===== src/rtl/lse_div.sv =====
// ---------------------------------------------------------------------------
// lse_div -- log-space divider.
//
// Numbers are logarithms held as two's complement values. The most-negative
// code (NEG_INF) stands for log(0). Dividing in linear space is the same as
// subtracting in log space: log(a/b) = a - b. The finite result is clamped
// into [MIN_FIN, MAX_POS] so that it never collides with the NEG_INF code.
//
// Pipeline: S1 registers the operands and the (WIDTH+1)-bit difference.
// S2 registers the clamped result and its flags. Both stages use
// valid/ready handshakes with full throughput.
//
// Ports
//   i_clk        clock, rising edge
//   i_rst        asynchronous active-high reset
//   i_valid      operand pair valid
//   o_ready      an operand pair can be accepted this cycle
//   i_operand_a  dividend (log space)
//   i_operand_b  divisor  (log space)
//   o_valid      result valid
//   i_ready      downstream takes the result this cycle
//   o_result     quotient (log space), zero when o_valid is low
//   o_div_zero   divisor was NEG_INF
//   o_sat        finite difference was clamped
//   o_dz_count   saturating count of delivered divide-by-zero results
// ---------------------------------------------------------------------------
module lse_div #(
    parameter int WIDTH = 24,
    parameter int CNT_W = 8
) (
    input  logic             i_clk,
    input  logic             i_rst,
    input  logic             i_valid,
    output logic             o_ready,
    input  logic [WIDTH-1:0] i_operand_a,
    input  logic [WIDTH-1:0] i_operand_b,
    output logic             o_valid,
    input  logic             i_ready,
    output logic [WIDTH-1:0] o_result,
    output logic             o_div_zero,
    output logic             o_sat,
    output logic [CNT_W-1:0] o_dz_count
);

    localparam logic [WIDTH-1:0] NEG_INF = {1'b1, {(WIDTH-1){1'b0}}};
    localparam logic [WIDTH-1:0] MAX_POS = {1'b0, {(WIDTH-1){1'b1}}};
    localparam logic [WIDTH-1:0] MIN_FIN = {1'b1, {(WIDTH-2){1'b0}}, 1'b1};
    localparam logic [CNT_W-1:0] CNT_MAX = {CNT_W{1'b1}};
    localparam logic [CNT_W-1:0] CNT_ONE = {{(CNT_W-1){1'b0}}, 1'b1};

    // Returns {div_zero, sat, result} for one operand pair and its difference.
    function automatic logic [WIDTH+1:0] quot_calc(
        input logic [WIDTH-1:0] a,
        input logic [WIDTH-1:0] b,
        input logic [WIDTH:0]   diff
    );
        logic [WIDTH-1:0] res;
        logic             dz;
        logic             sat;
        res = diff[WIDTH-1:0];
        dz  = 1'b0;
        sat = 1'b0;
        if (b == NEG_INF) begin
            dz  = 1'b1;
            res = (a == NEG_INF) ? NEG_INF : MAX_POS;
        end else if (a == NEG_INF) begin
            res = NEG_INF;
        end else if (diff[WIDTH:WIDTH-1] == 2'b01) begin
            // Difference reached +2^(W-1) or above.
            res = MAX_POS;
            sat = 1'b1;
        end else if ((diff[WIDTH:WIDTH-1] == 2'b10) || (diff == {1'b1, NEG_INF})) begin
            // Difference at or below -2^(W-1): that includes the NEG_INF code itself.
            res = MIN_FIN;
            sat = 1'b1;
        end else begin
            res = diff[WIDTH-1:0];
        end
        return {dz, sat, res};
    endfunction

    logic             s1_valid_r;
    logic [WIDTH-1:0] s1_a_r;
    logic [WIDTH-1:0] s1_b_r;
    logic [WIDTH:0]   s1_diff_r;

    logic             s2_valid_r;
    logic [WIDTH-1:0] s2_result_r;
    logic             s2_dz_r;
    logic             s2_sat_r;
    logic [CNT_W-1:0] dz_cnt_r;

    logic             in_xfer_s;
    logic             out_xfer_s;
    logic             s2_load_s;
    logic [WIDTH:0]   diff_s;
    logic [WIDTH+1:0] calc_s;

    assign o_ready    = !s1_valid_r || !s2_valid_r || i_ready;
    assign in_xfer_s  = i_valid && o_ready;
    assign out_xfer_s = s2_valid_r && i_ready;
    assign s2_load_s  = s1_valid_r && (!s2_valid_r || out_xfer_s);
    assign diff_s     = {i_operand_a[WIDTH-1], i_operand_a} - {i_operand_b[WIDTH-1], i_operand_b};
    assign calc_s     = quot_calc(s1_a_r, s1_b_r, s1_diff_r);

    // Stage 1: capture operands and their sign-extended difference.
    always_ff @(posedge i_clk or posedge i_rst) begin
        if (i_rst) begin
            s1_valid_r <= 1'b0;
            s1_a_r     <= {WIDTH{1'b0}};
            s1_b_r     <= {WIDTH{1'b0}};
            s1_diff_r  <= {(WIDTH+1){1'b0}};
        end else if (in_xfer_s) begin
            s1_valid_r <= 1'b1;
            s1_a_r     <= i_operand_a;
            s1_b_r     <= i_operand_b;
            s1_diff_r  <= diff_s;
        end else if (s2_load_s) begin
            s1_valid_r <= 1'b0;
        end else begin
            s1_valid_r <= s1_valid_r;
        end
    end

    // Stage 2: clamped result and flags; cleared when drained so idle outputs read zero.
    always_ff @(posedge i_clk or posedge i_rst) begin
        if (i_rst) begin
            s2_valid_r  <= 1'b0;
            s2_result_r <= {WIDTH{1'b0}};
            s2_dz_r     <= 1'b0;
            s2_sat_r    <= 1'b0;
        end else if (s2_load_s) begin
            s2_valid_r  <= 1'b1;
            s2_result_r <= calc_s[WIDTH-1:0];
            s2_sat_r    <= calc_s[WIDTH];
            s2_dz_r     <= calc_s[WIDTH+1];
        end else if (out_xfer_s) begin
            s2_valid_r  <= 1'b0;
            s2_result_r <= {WIDTH{1'b0}};
            s2_dz_r     <= 1'b0;
            s2_sat_r    <= 1'b0;
        end else begin
            s2_valid_r  <= s2_valid_r;
        end
    end

    // Divide-by-zero event counter, counts delivered results and sticks at all-ones.
    always_ff @(posedge i_clk or posedge i_rst) begin
        if (i_rst) begin
            dz_cnt_r <= {CNT_W{1'b0}};
        end else if (out_xfer_s && s2_dz_r && (dz_cnt_r != CNT_MAX)) begin
            dz_cnt_r <= dz_cnt_r + CNT_ONE;
        end else begin
            dz_cnt_r <= dz_cnt_r;
        end
    end

    assign o_valid    = s2_valid_r;
    assign o_result   = s2_result_r;
    assign o_div_zero = s2_dz_r;
    assign o_sat      = s2_sat_r;
    assign o_dz_count = dz_cnt_r;

endmodule


===== config.mk =====
export PLATFORM = ihp-sg13g2
export DESIGN_NAME = lse_div
export DESIGN_NICKNAME = d
export VERILOG_FILES = /design/src/rtl/lse_div.sv
export SDC_FILE = /design/constraint.sdc
export NUM_CORES = 1
export LEC_CHECK = 0
export ABC_AREA = 1
export BUFFER_PORTS_ARGS = -buffer_cell sg13g2_buf_4
export CORE_AREA = 20 20 155 158
export CTS_CLUSTER_DIAMETER = 100
export DETAILED_ROUTE_END_ITERATION = 10
export DIE_AREA = 0 0 175 178
export PLACE_DENSITY = 0.85
export SYNTH_ARGS = -nofsm -noshare
export SYNTH_HDL_FRONTEND = slang
export SYNTH_SLANG_ARGS = --single-unit

===== constraint.sdc =====
create_clock -name i_clk -period 2.7 [get_ports i_clk]
set_input_delay 0.27 -clock i_clk [delete_from_list [all_inputs] [get_ports i_clk]]
set_output_delay 0.27 -clock i_clk [all_outputs]
set_load 0.02 [all_outputs]

=== Word-level counts from Yosys, hierarchy flattened ===
Index checks and enable logic that the tools add are counted.

* Register bits: 109
* Bits of input ports: 52
* Output and inout bits: 36

* $add $sub $neg: 2
* Eq/ne operators: 6
* Mux-type cells: 18
* Reductions and logical operators: 13

{| class="wikitable"
|+ Operators with widths
! operator !! count
|-
| $mux W24 || 7
|-
| $eq A24 B24 Y1 const B || 2
|-
| $eq A25 B25 Y1 const B || 1
|-
| $sub A24 B24 Y25 || 1
|-
| $mux W1 || 11
|-
| $add A8 B1 Y8 const B || 1
|-
| $ne A8 B8 Y1 const B || 1
|-
| $logic_and A1 B1 Y1 || 5
|-
| $logic_or A1 B1 Y1 || 4
|-
| $reduce_bool A2 Y1 || 2
|-
| $eq A2 B1 Y1 const B || 1
|-
| $eq A2 B2 Y1 const B || 1
|-
| $logic_not A1 Y1 || 2
|}

=== Logic depth before layout (Yosys ltp) ===
Gate-level depths: netlist of the first run.

* Depth in word-level cells: 7
* Depth in mapped cells: 28
* Depth with buffers taken out: 28

=== Least setup slack after synthesis of the first run ===
No wires, ideal clock.

* Path kind: input -> register
* Start point: in i_operand_b[0]
* End point: reg s1_diff_r[23]
* Data arrival time: 1.899 ns
* Path slack: 0.683 ns
* Stages: 28
* Buffers on the path: 0
* Cells stage by stage: inv_4 > nor2_2 > o21ai_1 > nand2_2 > nand2_2 > nand2_2 > nand2_2 > nand3_1 > nand2_2 > nand3_1 > nand2_2 > nand2_2 > nand2_2 > nand2_2 > nand2_2 > nand2_2 > nand2_2 > nand2_2 > nand2_2 > nand3_1 > nand2_2 > nand3_1 > nand2_2 > nand3_1 > nand2_2 > nand2_2 > nor2b_2 > nor2b_2

* Cells in the longest elaborated chain, start to end: 1

{| class="wikitable"
|+ RTL lines
! what !! line !! text
|-
| start, declared || 36 || <nowiki>input logic [WIDTH-1:0] i_operand_b,</nowiki>
|-
| $sub A24 B24 Y25 || 103 || <nowiki>assign diff_s = {i_operand_a[WIDTH-1], i_operand_a} - {i_operand_b[WIDTH-1], i_operand_b};</nowiki>
|-
| end signal, assigned || 112 || <nowiki>s1_diff_r <= {(WIDTH+1){1'b0}};</nowiki>
|-
| end signal, assigned || 117 || <nowiki>s1_diff_r <= diff_s;</nowiki>
|-
| end, declared || 85 || <nowiki>logic [WIDTH:0] s1_diff_r;</nowiki>
|}

Every way passes these cells.
A chain may end at the register's enable or synchronous reset.

=== Worst setup path after layout of the first run ===
* Start point: in i_operand_b[1]
* End point: reg s1_diff_r[23]

Same word-level chain as after synthesis.

==> results, run 1 <==
- The flow ran to the end, but the final reports show violations.
- The checks that failed: fanout limit.
- The tightest min-delay check is of the in2reg type.
- The path type of the worst setup path is in2reg.
- The count of unresolved DRC violations after routing is 0.
- The final critical-path setup slack is 708 ps.
- Of all nets on the critical path, the largest fanout is 3.
- The die is 178 um tall.
- For the pin with the worst max-slew slack, the measured transition is 247 ps.
- In this run, distinct cell masters in the synthesized netlist total 27.
- Once the clock tree was built, the setup fixing pass inserted 0 buffers.
- The delay of the slowest cell on the worst path is 160 ps.
- The number of hold buffers added after CTS is 0.
- After technology mapping, the gate count stands at 671.
- TritonCTS built the clock tree.
- The post-synthesis average cell area is 15.1 um2.
- The first TritonRoute pass finished after 4 iterations.
- Dividing the detail-routed wire length by the instance count gives 23.5 um.
- The net count reported at finish is 856.
- The setup TNS is 0 ps.
- The remaining antenna violation count after routing is 0.
- The top-level port count is 88.
- The number of vias after detailed routing is 4751.
- The largest voltage drop on the vdd net is 0.00530 V.
- Dividing total power by cell area gives a power density of 361 nW/um2.
- The number of global-route vias before repair was 4935.
- The tree built by TritonCTS fans out to 109 sinks.
- Setup repair after global routing left no endpoint under its margin.
- On the final layout, the worst clock skew is 5.32 ps.
- The via density per instance is 5.90.
- The post-synthesis instance area is 10100 um2.
- STA classifies the critical path endpoint as a flop.
- The wire length of the first global-routing pass is 30.1 mm.
- The cell seen most often among critical-path stages is sg13g2_nand2_2.
- The source-to-sink clock delay at the later pin of the worst-skew pair is 340 ps.
- The maximum number of buffers from clock root to sink is 2.
- The startpoint identified for the worst hold timing path is i_operand_b[0].
- Input and output buffers added on the ports amount to 87.
- The number of antenna violations at the first check in global routing is 0.
- Before CTS, the worst setup slack after placement is 401 ps.
- The hold violation total from the final report is 0.
- The detailed-placement wirelength estimate is 15.6 mm.
- The total overflow left after global routing is 0.
- Derived from the worst setup path, the maximum achievable clock frequency is 0.502 GHz.
- The sequential area share after synthesis is 52.7%.
- The max-fanout violation count came to 1.
- The clock root buffer is sg13g2_buf_4.
- The smallest clock period supported by the final layout is computed as 1990 ps.
- The signed area change from the synthesized netlist to the final layout is 18.4%.
- Global routing used 8.37% of the available tracks across all layers.
- The number of failing setup endpoints in the final timing report is 0.
- The max-slew violation total from the final report is 0.
- Summed over all layers, the routed wires come to 18.9 mm.
- The largest individual stage delay along the critical path comes from the cell sg13g2_o21ai_1.
- The core region is 17800 um2.
- The worst relative slew slack is 90.2%.
- The portion of the clock cycle consumed by the worst path in the final layout is 73.8%.
- The data arrival time of the critical path is 2220 ps.
- The required time at the endpoint of the critical path is 2920 ps.
- In this run the worst setup path begins at i_operand_b[1].
- The type of element launching the critical path is an input pin.
- The number of warnings printed during yosys synthesis is 1.
- The H-tree generated during clock tree synthesis spans 4 levels.
- The tap cell count is 0.
- Once layout is complete, the utilization of the core stands at 67.5%.
- The worst-case reg-to-reg path depth is 11.
- The width of the chip is 175 um.
- The reported max-cap violation count is 0.
- The count of cells along the worst hold path is 3.
- The fraction of final layout cells sized beyond drive strength 1 is 16.6%.
- The post-synthesis net count is 723.
- For this block, the initial DRC count from the detailed router was 162.
- The number of buffers created by CTS is 17.
- The design draws 4.33 mW.
- Clock-pin slew was measured on the worst setup and hold paths at 40 ps.
- After synthesis the netlist holds a flip-flop and latch count of 109.
- The initial utilization of the core area, before any placement, comes to 57.0%.
- Row generation in the floorplan step produced 35 rows.
- The leakage power is 439 nW.
- The post-cts repair resize count is 0.
- The number of diodes added for antenna fixing is 0.
- In this run the critical register-to-register path is launched from s1_b_r[20]$_DFFE_PP0P_.
- The congestion estimate from routability-driven global placement came to 0.512.
- The largest net degree at the start of global routing is 17.
- The die covers 31200 um2.
stage by stage:
step / std cells / hold slack (ps) / cell area (um2)
3_5_place_dp: 785 / 284 / 11600
6_report: 805 / 122 / 12000
5_1_grt: 805 / 82.6 / 12000
3_3_place_gp: 785 / 278 / 11600
4_1_cts: 805 / 105 / 12000
2_1_floorplan: 671 / 266 / 10100
cells in the mapped netlist:
master | count | share of area (%)
sg13g2_nand2_1 | 105 | 7.5
sg13g2_and2_1 | 2 | 0.18
sg13g2_nor2b_2 | 2 | 0.25
sg13g2_nand3b_1 | 1 | 0.13
sg13g2_nor2b_1 | 9 | 0.81
sg13g2_nor3_1 | 3 | 0.27
sg13g2_nor2_1 | 56 | 4.0
sg13g2_mux2_1 | 15 | 2.7
sg13g2_xor2_1 | 10 | 1.4
sg13g2_o21ai_1 | 95 | 8.5
sg13g2_nand3_1 | 19 | 1.7
sg13g2_nand2_2 | 23 | 2.5
sg13g2_nor2_2 | 2 | 0.21
sg13g2_inv_4 | 2 | 0.21
sg13g2_nand4_1 | 5 | 0.54
sg13g2_and3_1 | 1 | 0.13
sg13g2_inv_2 | 1 | 0.072
sg13g2_dfrbpq_1 | 109 | 53
sg13g2_inv_1 | 101 | 5.4
sg13g2_nand2b_1 | 14 | 1.3
sg13g2_a21oi_1 | 38 | 3.4
sg13g2_a22oi_1 | 3 | 0.32
sg13g2_buf_1 | 23 | 1.6
sg13g2_a21o_1 | 2 | 0.25
sg13g2_nor4_1 | 11 | 1.2
sg13g2_or4_1 | 3 | 0.43
sg13g2_xnor2_1 | 16 | 2.3
routing by layer:
| layer | global-route usage (%) | up-vias | routed length, um |
|---|---|---|---|
| Metal1 | - | 2506 | - |
| Metal2 | 21.3 | 2124 | 9900 |
| Metal3 | 13.0 | 117 | 8260 |
| Metal4 | 0.266 | 4 | 721 |
| Metal5 | 0 | - | 40 |
cells by family (layout without fill, tap and decap cells):
kind of cell	Yosys count	after routing	share of synthesized area [%]
flops	109	109	52.7
compound gates	138	138	12.5
xor+xnor	26	26	3.72
buf+inv	127	261	7.36
simple gates	256	256	21.1
mux	15	15	2.69
worst max-delay path, delay by kind of cell:
family          cells  cell delay (ps)
compound gates      1              160
buf+inv             2              100
simple gates       26             1690
flip-flops by register name (all words and copies together), names as in the netlist:
signal,cells
o_valid,1
o_dz_count,8
o_sat,1
s1_b_r,24
s1_a_r,24
o_result,24
s1_diff_r,25
o_div_zero,1
s1_valid_r,1
cell usage in the layout (no fill, tap or decap), types with 3 or more instances in the layout:
cell             synthesis  layout
sg13g2_a21oi_1          38      38
sg13g2_a22oi_1           3       3
sg13g2_buf_1            23      50
sg13g2_buf_4             0      88
sg13g2_buf_8             0      16
sg13g2_dfrbpq_1        109     109
sg13g2_inv_1           101     104
sg13g2_mux2_1           15      15
sg13g2_nand2_1         105     105
sg13g2_nand2_2          23      23
sg13g2_nand2b_1         14      14
sg13g2_nand3_1          19      19
sg13g2_nand4_1           5       5
sg13g2_nor2_1           56      56
sg13g2_nor2b_1           9       9
sg13g2_nor3_1            3       3
sg13g2_nor4_1           11      11
sg13g2_o21ai_1          95      95
sg13g2_or4_1             3       3
sg13g2_xnor2_1          16      16
sg13g2_xor2_1           10      10
power by group:
| group | internal (mW) | switching, mW |
|---|---|---|
| clock | 0.451 | 0.375 |
| sequential | 2.56 | 0.114 |
| combinational | 0.362 | 0.464 |
| total | 3.38 | 0.953 |
path summary, 6_finish.rpt:
path                                             end  slack, ps
max                        s1_diff_r[23]$_DFFE_PP0P_        710
min                            s1_b_r[0]$_DFFE_PP0P_        120
max reg2reg                 o_result[16]$_DFFE_PP0P_       1020
min reg2reg                   s1_a_r[11]$_DFFE_PP0P_        300
max in group asynchronous     s1_a_r[21]$_DFFE_PP0P_       1760
min in group asynchronous     s1_valid_r$_DFFE_PP0P_        210
final cells by class:
| class | count | area (um2) |
|---|---|---|
| clock inverter | 3 | 16.3 |
| multi-input combinational | 435 | 4050 |
| fill | 880 | 5780 |
| clock buffer | 17 | 392 |
| timing repair buffer | 137 | 1630 |
| sequential | 109 | 5340 |
| inverter | 104 | 579 |
Note: power is estimated with default switching activity, not from simulation.
==> run 2, diff against run 1 <==
==> constraint.sdc (replaced) <==
create_clock -name i_clk -period 1.9 [get_ports i_clk]
set_input_delay 0.19 -clock i_clk [delete_from_list [all_inputs] [get_ports i_clk]]
set_output_delay 0.19 -clock i_clk [all_outputs]
set_load 0.02 [all_outputs]
==> run 2 against run 1 <==
Net effect: the run still ends with fanout limit unresolved; clock skew grew 1.9 ps; cell count increased by 7.6%; sequential share of layout area shrank 1.8 points; first-iteration DRC count increased by 58%; utilization increased by 2.9 points; non-clock buffer count rose by 61; design area rose by 4.3%; via count grew 6.9%; worst setup slack got worse by 680 ps.
==> results, run 2 (same netlist as run 1, synthesis figures left out) <==
- The number of failing setup endpoints in the final timing report was 0 (unchanged).
- The net count reported at finish is 917 (+7.1%).
- The maximum number of buffers from clock root to sink is 2 (unchanged).
- The count of routing violations after the opening detailed-route iteration is 256 (+58%).
- The fraction of final layout cells sized beyond drive strength 1 is 16.2% (-0.48 points).
- The overall power of the completed layout is 6.22 mW (+44%).
- The clock skew after layout came to 7.18 ps (+1.85 ps).
- The hold slack is 50.9 ps (-71.3 ps).
- The overall routing resource usage is 8.67% (+0.30 points).
- The remaining antenna violation count after routing is 0 (unchanged).
- The max-fanout violation count is 1 (unchanged).
- The width of the chip came to 175 um (unchanged).
- The tap cell count was 0 (unchanged).
- The startpoint identified for the worst register-to-register timing path is s1_diff_r[2]$_DFFE_PP0P_.
- The number of rows created at floorplan is 35 (unchanged).
- Clock tree synthesis selected as its root buffer the cell sg13g2_buf_4.
- The top-level port count is 88 (unchanged).
- The largest net degree at the start of global routing is 17 (unchanged).
- The chip height is 178 um (unchanged).
- The leakage power is 420 nW (-4.3%).
- Setup repair after global routing could not meet its margin everywhere.
- The cell seen most often among critical-path stages is sg13g2_buf_1.
- The checks that failed: fanout limit.
- The maximum level of the CTS H-tree is 4 (unchanged).
- The source-to-sink clock delay at the later pin of the worst-skew pair is 340 ps (about the same).
- The setup TNS is 0 ps (unchanged).
- The aggregate routed wire length was 20.3 mm (+7.5%).
- The number of placed instances, taps included is 815 (+3.8%).
- The starting density of the core was 57.0% (unchanged).
- The number of vias after detailed routing is 5079 (+6.9%).
- The number of antenna violations at the first check in global routing is 0 (unchanged).
- The power per unit of standard cell area is 497 nW/um2 (+38%).
- The average wire length per cell after detail routing came to 23.5 um (about the same).
- The final critical-path setup slack is 32.5 ps (-676 ps).
- In the layout the commonest cells are 109 x sg13g2_dfrbpq_1, 109 x sg13g2_buf_1, 103 x sg13g2_inv_1.
- The core occupancy in the finished layout is 70.4% (+2.9 points).
- The number of hold buffers added after CTS was 0 (unchanged).
- The worst setup path is of the in2reg kind.
- The wire length of the first global-routing pass is 31.3 mm (+4.0%).
- The register with the highest flop count is s1_diff_r.
- The required time at the endpoint of the critical path is 2110 ps (-810 ps).
- The area inside the core boundary was 17800 um2 (unchanged).
- The signed area change from the synthesized netlist to the final layout is 23.5%.
- The worst setup path is captured at a flop.
- The count of non-filler cells in the finished layout is 866 (+7.6%).
- The slowest stage of the critical path belongs to the cell sg13g2_xor2_1.
- The number of fillers in the final layout came to 817 (-7.2%).
- The run finished, with violations left.
- The TritonCTS clock tree is done.
- In the finished design, the share of the clock period the worst path needs comes to 98.3%.
- The overall die area is 31200 um2 (unchanged).
- The total clock sinks is 109 (unchanged).
- The largest voltage drop on the vdd net is 0.00635 V (+20%).
- The detailed-placement wirelength estimate came to 15.9 mm (+2.1%).
- The kind of path behind the tightest hold check is in2reg.
- The startpoint identified for the worst hold timing path is i_operand_b[13].
- The worst setup path is launched from an input pin.
- The via density per instance is 5.86 (-0.63%).
- The aggregate global routing overflow is 0 (unchanged).
- The worst relative slew slack is 89.0% (-1.1 points).
- The delay of the slowest cell on the worst path was 100 ps (-60 ps).
- The highest attainable clock frequency is 0.535 GHz.
- The clock slew seen by the registers of the worst setup and hold paths is 40 ps (about the same).
- The count of unresolved DRC violations after routing came to 0 (unchanged).
- The critical path starts at i_operand_b[1].
- The pre-CTS setup slack is -218 ps (-619 ps).
- The number of diodes added for antenna fixing is 0 (unchanged).
- The number of buffers created by CTS is 17 (unchanged).
- The data arrival time of the critical path is 2080 ps (-140 ps).
- The slew at the pin closest to its max-slew limit is 275 ps (+28.3 ps).
- The reported max-cap violation count is 0 (unchanged).
- The detailed-routing iteration count for the pre-antenna-repair pass is 4 (unchanged).
- The routability-driven placement congestion ratio is 0.513 (+0.23%).
- The post-placement cell area is 11800 um2 (+2.0%).
- The shortest clock period the worst path allows after layout is 1870 ps.
- The finished layout cell area came to 12500 um2 (+4.3%).
- The number of global-route vias before repair is 5051 (+2.4%).
- The number of port buffers came to 87 (unchanged).
- The maximum net fanout on the critical path was 3 (unchanged).
- The flip-flop count of the largest register, all copies and words added was 25 (unchanged).
- The max-slew violation total from the final report came to 0 (unchanged).
- The hold violation total from the final report came to 0 (unchanged).
[run 2: cell count changes in the layout (fill, tap and decap cells not counted), sizes merged]
cell,change
buf,+61
[run 2: area by class of cell]
type | count | area (um2) | share of cell area, %
multi-input combinational | 435 | 4060 | 32.4
clock buffer | 17 | 392 | 3.13
inverter | 104 | 591 | 4.73
clock inverter | 3 | 16.3 | 0.130
sequential | 109 | 5340 | 42.7
timing repair buffer | 198 | 2120 | 16.9
[run 2: routing by layer]
| metal | wire length (um) | global-route usage, % | vias to the layer above |
|---|---|---|---|
| Metal5 | 14 | 0 | - |
| Metal3 | 8630 | 13.2 | 166 |
| Metal1 | - | - | 2617 |
| Metal4 | 973 | 0.443 | 2 |
| Metal2 | 10700 | 22.3 | 2294 |
[run 2: what timing repair did]
| item | in CTS | in global routing |
|---|---|---|
| gates resized for setup | 0 | 8 |
| setup buffers | 0 | 31 |
| setup endpoints to repair | 0 | 4 |
[run 2: critical path, delay by kind of cell]
kind	cells	cell delay, ps
AO/OA/AOI/OAI	1	70
AND/OR/NAND/NOR	2	120
buffers and inverters	24	1600
XOR/XNOR	1	100
[run 2: power by group]
group / switching, mW / internal [mW]
sequential: 0.168 / 3.64
combinational: 0.684 / 0.550
clock: 0.530 / 0.640
[run 2: path summary, 6_finish.rpt]
path | end | slack [ps] | depth (start not counted)
max in group asynchronous | s1_a_r[3]$_DFFE_PP0P_ | 1230 | 4
worst min-delay path | s1_b_r[13]$_DFFE_PP0P_ | 50 | 2
worst min register to register | s1_a_r[5]$_DFFE_PP0P_ | 290 | 2
worst max-delay path | s1_diff_r[1]$_DFFE_PP0P_ | 30 | 28
worst max register to register | o_result[7]$_DFFE_PP0P_ | 290 | 10
min in group asynchronous | s1_diff_r[5]$_DFFE_PP0P_ | 310 | 3
==> run 3, diff against run 2 <==
--- a/config.mk
+++ b/config.mk
@@ -7,11 +7,12 @@
 export LEC_CHECK = 0
 export ABC_AREA = 1
 export BUFFER_PORTS_ARGS = -buffer_cell sg13g2_buf_4
-export CORE_AREA = 20 20 155 158
+export CORE_AREA = 20 20 161 164
 export CTS_CLUSTER_DIAMETER = 100
 export DETAILED_ROUTE_END_ITERATION = 10
-export DIE_AREA = 0 0 175 178
-export PLACE_DENSITY = 0.85
+export DIE_AREA = 0 0 181 184
+export PLACE_DENSITY = 0.79
+export RECOVER_POWER = 50
 export SYNTH_ARGS = -nofsm -noshare
 export SYNTH_HDL_FRONTEND = slang
 export SYNTH_SLANG_ARGS = --single-unit
==> run 3 against run 2 <==
Net effect: via count is 4.6% lower; critical path depth is 1 higher; the flow still finishes with violations (fanout limit); design area grew 0.91%; global-route usage shrank 0.44 points; highest routed layer unchanged; wire length fell by 3.5%; clock-buffer cell count unchanged.
==> results, run 3 (same netlist as run 1, synthesis figures left out) <==
- The number of hold buffers added after CTS is 0 (unchanged).
- The number of port buffers is 87 (unchanged).
- The count of cells along the worst hold path came to 3 (+1).
- The number of rows created at floorplan was 37 (+5.7%).
- The launch instance of the worst min-delay path is i_operand_b[21].
- The number of global-route vias before repair came to 5065 (+0.28%).
- The top-level port count is 88 (unchanged).
- In the layout the commonest cells are 109 x sg13g2_dfrbpq_1, 105 x sg13g2_buf_1, 104 x sg13g2_inv_1.
- The run finished, with violations left.
- The number of vias after detailed routing is 4845 (-4.6%).
- The worst relative slew slack is 86.7% (-2.3 points).
- The width of the chip is 181 um (+3.4%).
- The fraction of final layout cells sized beyond drive strength 1 was 14.5% (-1.7 points).
- The power per unit of standard cell area is 543 nW/um2 (+9.4%).
- The Metal4 layer wire length in the routed design came to 530 um (-46%).
- Setup repair after global routing could not meet its margin everywhere.
- The largest voltage drop on the vdd net is 0.0134 V (+110%).
- The number of diodes added for antenna fixing was 0 (unchanged).
- The pre-CTS setup slack is -216 ps (+2.18 ps).
- The TritonCTS clock tree is done.
- The net count reported at finish came to 899 (-2.0%).
- The maximum net fanout on the critical path is 3 (unchanged).
- The final critical-path setup slack is 58.2 ps (+25.7 ps).
- The slew at the pin closest to its max-slew limit is 333 ps (+57.3 ps).
- The clock skew after layout was 5.36 ps (-1.81 ps).
- The tap cell count is 0 (unchanged).
- The finished layout cell area is 12600 um2 (+0.91%).
- The number of failing setup endpoints in the final timing report is 0 (unchanged).
- The path type of the worst setup path is in2reg.
- The clock slew seen by the registers of the worst setup and hold paths is 30 ps (about the same).
- The total clock sinks came to 109 (unchanged).
- The worst-case reg-to-reg path depth is 10 (unchanged).
- The reg-to-reg startpoint is s1_diff_r[6]$_DFFE_PP0P_.
- The most numerous cell type found on the critical path is sg13g2_nand2_2.
- The aggregate global routing overflow is 0 (unchanged).
- The hold violation total from the final report is 0 (unchanged).
- The portion of the clock cycle consumed by the worst path in the final layout is 96.9% (-1.4 points).
- The count of unresolved DRC violations after routing is 0 (unchanged).
- The overall power of the completed layout is 6.86 mW (+10%).
- STA classifies the critical path endpoint as a flop.
- In this run the clock root is driven by a sg13g2_buf_8.
- The number of buffers created by CTS is 17 (unchanged).
- The detailed-placement wirelength estimate came to 15.9 mm (+0.17%).
- The detailed-routing wirelength on Metal2 came to 10.4 mm (-3.2%).
- The slowest stage cell on the critical path is sg13g2_o21ai_1.
- The number of antenna violations at the first check in global routing was 0 (unchanged).
- The wire length of the first global-routing pass is 31.7 mm (+1.1%).
- The average wire length per cell after detail routing came to 23.1 um (-1.5%).
- The overall routing resource usage was 8.23% (-0.44 points).
- The required time at the endpoint of the critical path is 2080 ps (-30 ps).
- The core occupancy in the finished layout is 64.2% (-6.2 points).
- The post-placement cell area is 11900 um2 (+0.34%).
- The detailed-routing iteration count for the pre-antenna-repair pass was 4 (unchanged).
- The wire length on Metal3 came to 8.69 mm (+0.64%).
- The leakage power came to 528 nW (+26%).
- STA classifies the critical path startpoint as an input pin.
- The most frequent standard cell in the layout excluding fill and tap cells is sg13g2_dfrbpq_1.
- The via density per instance is 5.71 (-2.6%).
- The count of routing violations after the opening detailed-route iteration was 208 (-19%).
- From synthesis to final layout, the design area changed by 24.6%.
- The setup TNS is 0 ps (unchanged).
- The worst hold path terminates at s1_b_r[21]$_DFFE_PP0P_.
- The flip-flop count of the largest register, all copies and words added is 25 (unchanged).
- The aggregate routed wire length came to 19.6 mm (-3.5%).
- The routability-driven placement congestion ratio was 0.541 (+5.6%).
- The largest net degree at the start of global routing came to 17 (unchanged).
- The max-fanout violation count is 1 (unchanged).
- The data arrival time of the critical path was 2020 ps (-60 ps).
- The chip height is 184 um (+3.4%).
- The delay of the slowest cell on the worst path is 140 ps (+40 ps).
- The overall die area was 33300 um2 (+6.9%).
- The area inside the core boundary is 19700 um2 (+11%).
- The remaining antenna violation count after routing is 0 (unchanged).
- The final reports fail on fanout limit.
- The starting density of the core is 51.5% (-5.5 points).
- The max-slew violation total from the final report is 0 (unchanged).
- The maximum number of buffers from clock root to sink was 2 (unchanged).
- The highest attainable clock frequency is 0.543 GHz (+1.4%).
- The kind of path behind the tightest hold check is in2reg.
- The shortest clock period the worst path allows after layout is 1840 ps (-25.7 ps).
- In this run the critical register-to-register path is captured at o_result[19]$_DFFE_PP0P_.
- The reported max-cap violation count is 0 (unchanged).
- More flip-flops sit in one register than any other, and that register is s1_diff_r.
- The source-to-sink clock delay at the later pin of the worst-skew pair is 300 ps (-40 ps).
- The maximum level of the CTS H-tree was 4 (unchanged).
- The worst-case register-to-register setup slack is 340 ps (+50 ps).
-- run 3: worst max path at each step --
stage / start / endpoint / slack, ps
floorplan: i_operand_b[0] / s1_diff_r[23]$_DFFE_PP0P_ / -40
global placement: i_operand_b[1] / s1_diff_r[23]$_DFFE_PP0P_ / -100
detailed placement: i_operand_b[1] / s1_diff_r[23]$_DFFE_PP0P_ / -220
CTS: i_operand_b[1] / s1_diff_r[23]$_DFFE_PP0P_ / 90
global route: i_operand_b[1] / s1_diff_r[23]$_DFFE_PP0P_ / -110
finish: i_operand_b[1] / s1_diff_r[23]$_DFFE_PP0P_ / 60
-- run 3: what timing repair did --
action / in CTS / in global routing
endpoints found under the setup margin: 0 / 5
resized for setup: 0 / 7
setup buffers: 0 / 7
-- run 3: layout make-up --
type | count | area, um2
Timing Repair Buffer | 180 | 1880
Multi-Input combinational cell | 435 | 4060
Sequential cell | 109 | 5340
Clock inverter | 3 | 16.3
Fill cell | 988 | 7040
Inverter | 104 | 590
Clock buffer | 17 | 749
-- run 3: per-layer routing --
| layer | global-route usage (%) | up-vias | part of all wire [%] |
|---|---|---|---|
| Metal5 | 0 | - | 0.14 |
| Metal4 | 0.192 | 4 | 2.7 |
| Metal3 | 13.2 | 91 | 44 |
| Metal2 | 20.5 | 2158 | 53 |
| Metal1 | - | 2592 | - |
-- run 3: through the flow --
step | hold WS (ps) | std cells
2_1_floorplan | 266 | 671
3_3_place_gp | 278 | 821
3_5_place_dp | 284 | 821
4_1_cts | 75.4 | 841
5_1_grt | 65.0 | 848
6_report | 91.7 | 848
-- run 3: critical path, delay by kind of cell --
family	cells	cell delay [ps]
AND/OR/NAND/NOR	26	1610
AO/OA/AOI/OAI	1	140
buffers and inverters	2	80
-- run 3: power by group --
group	switching [mW]	internal (mW)
logic	0.674	0.480
clock network	0.636	1.26
registers	0.158	3.65
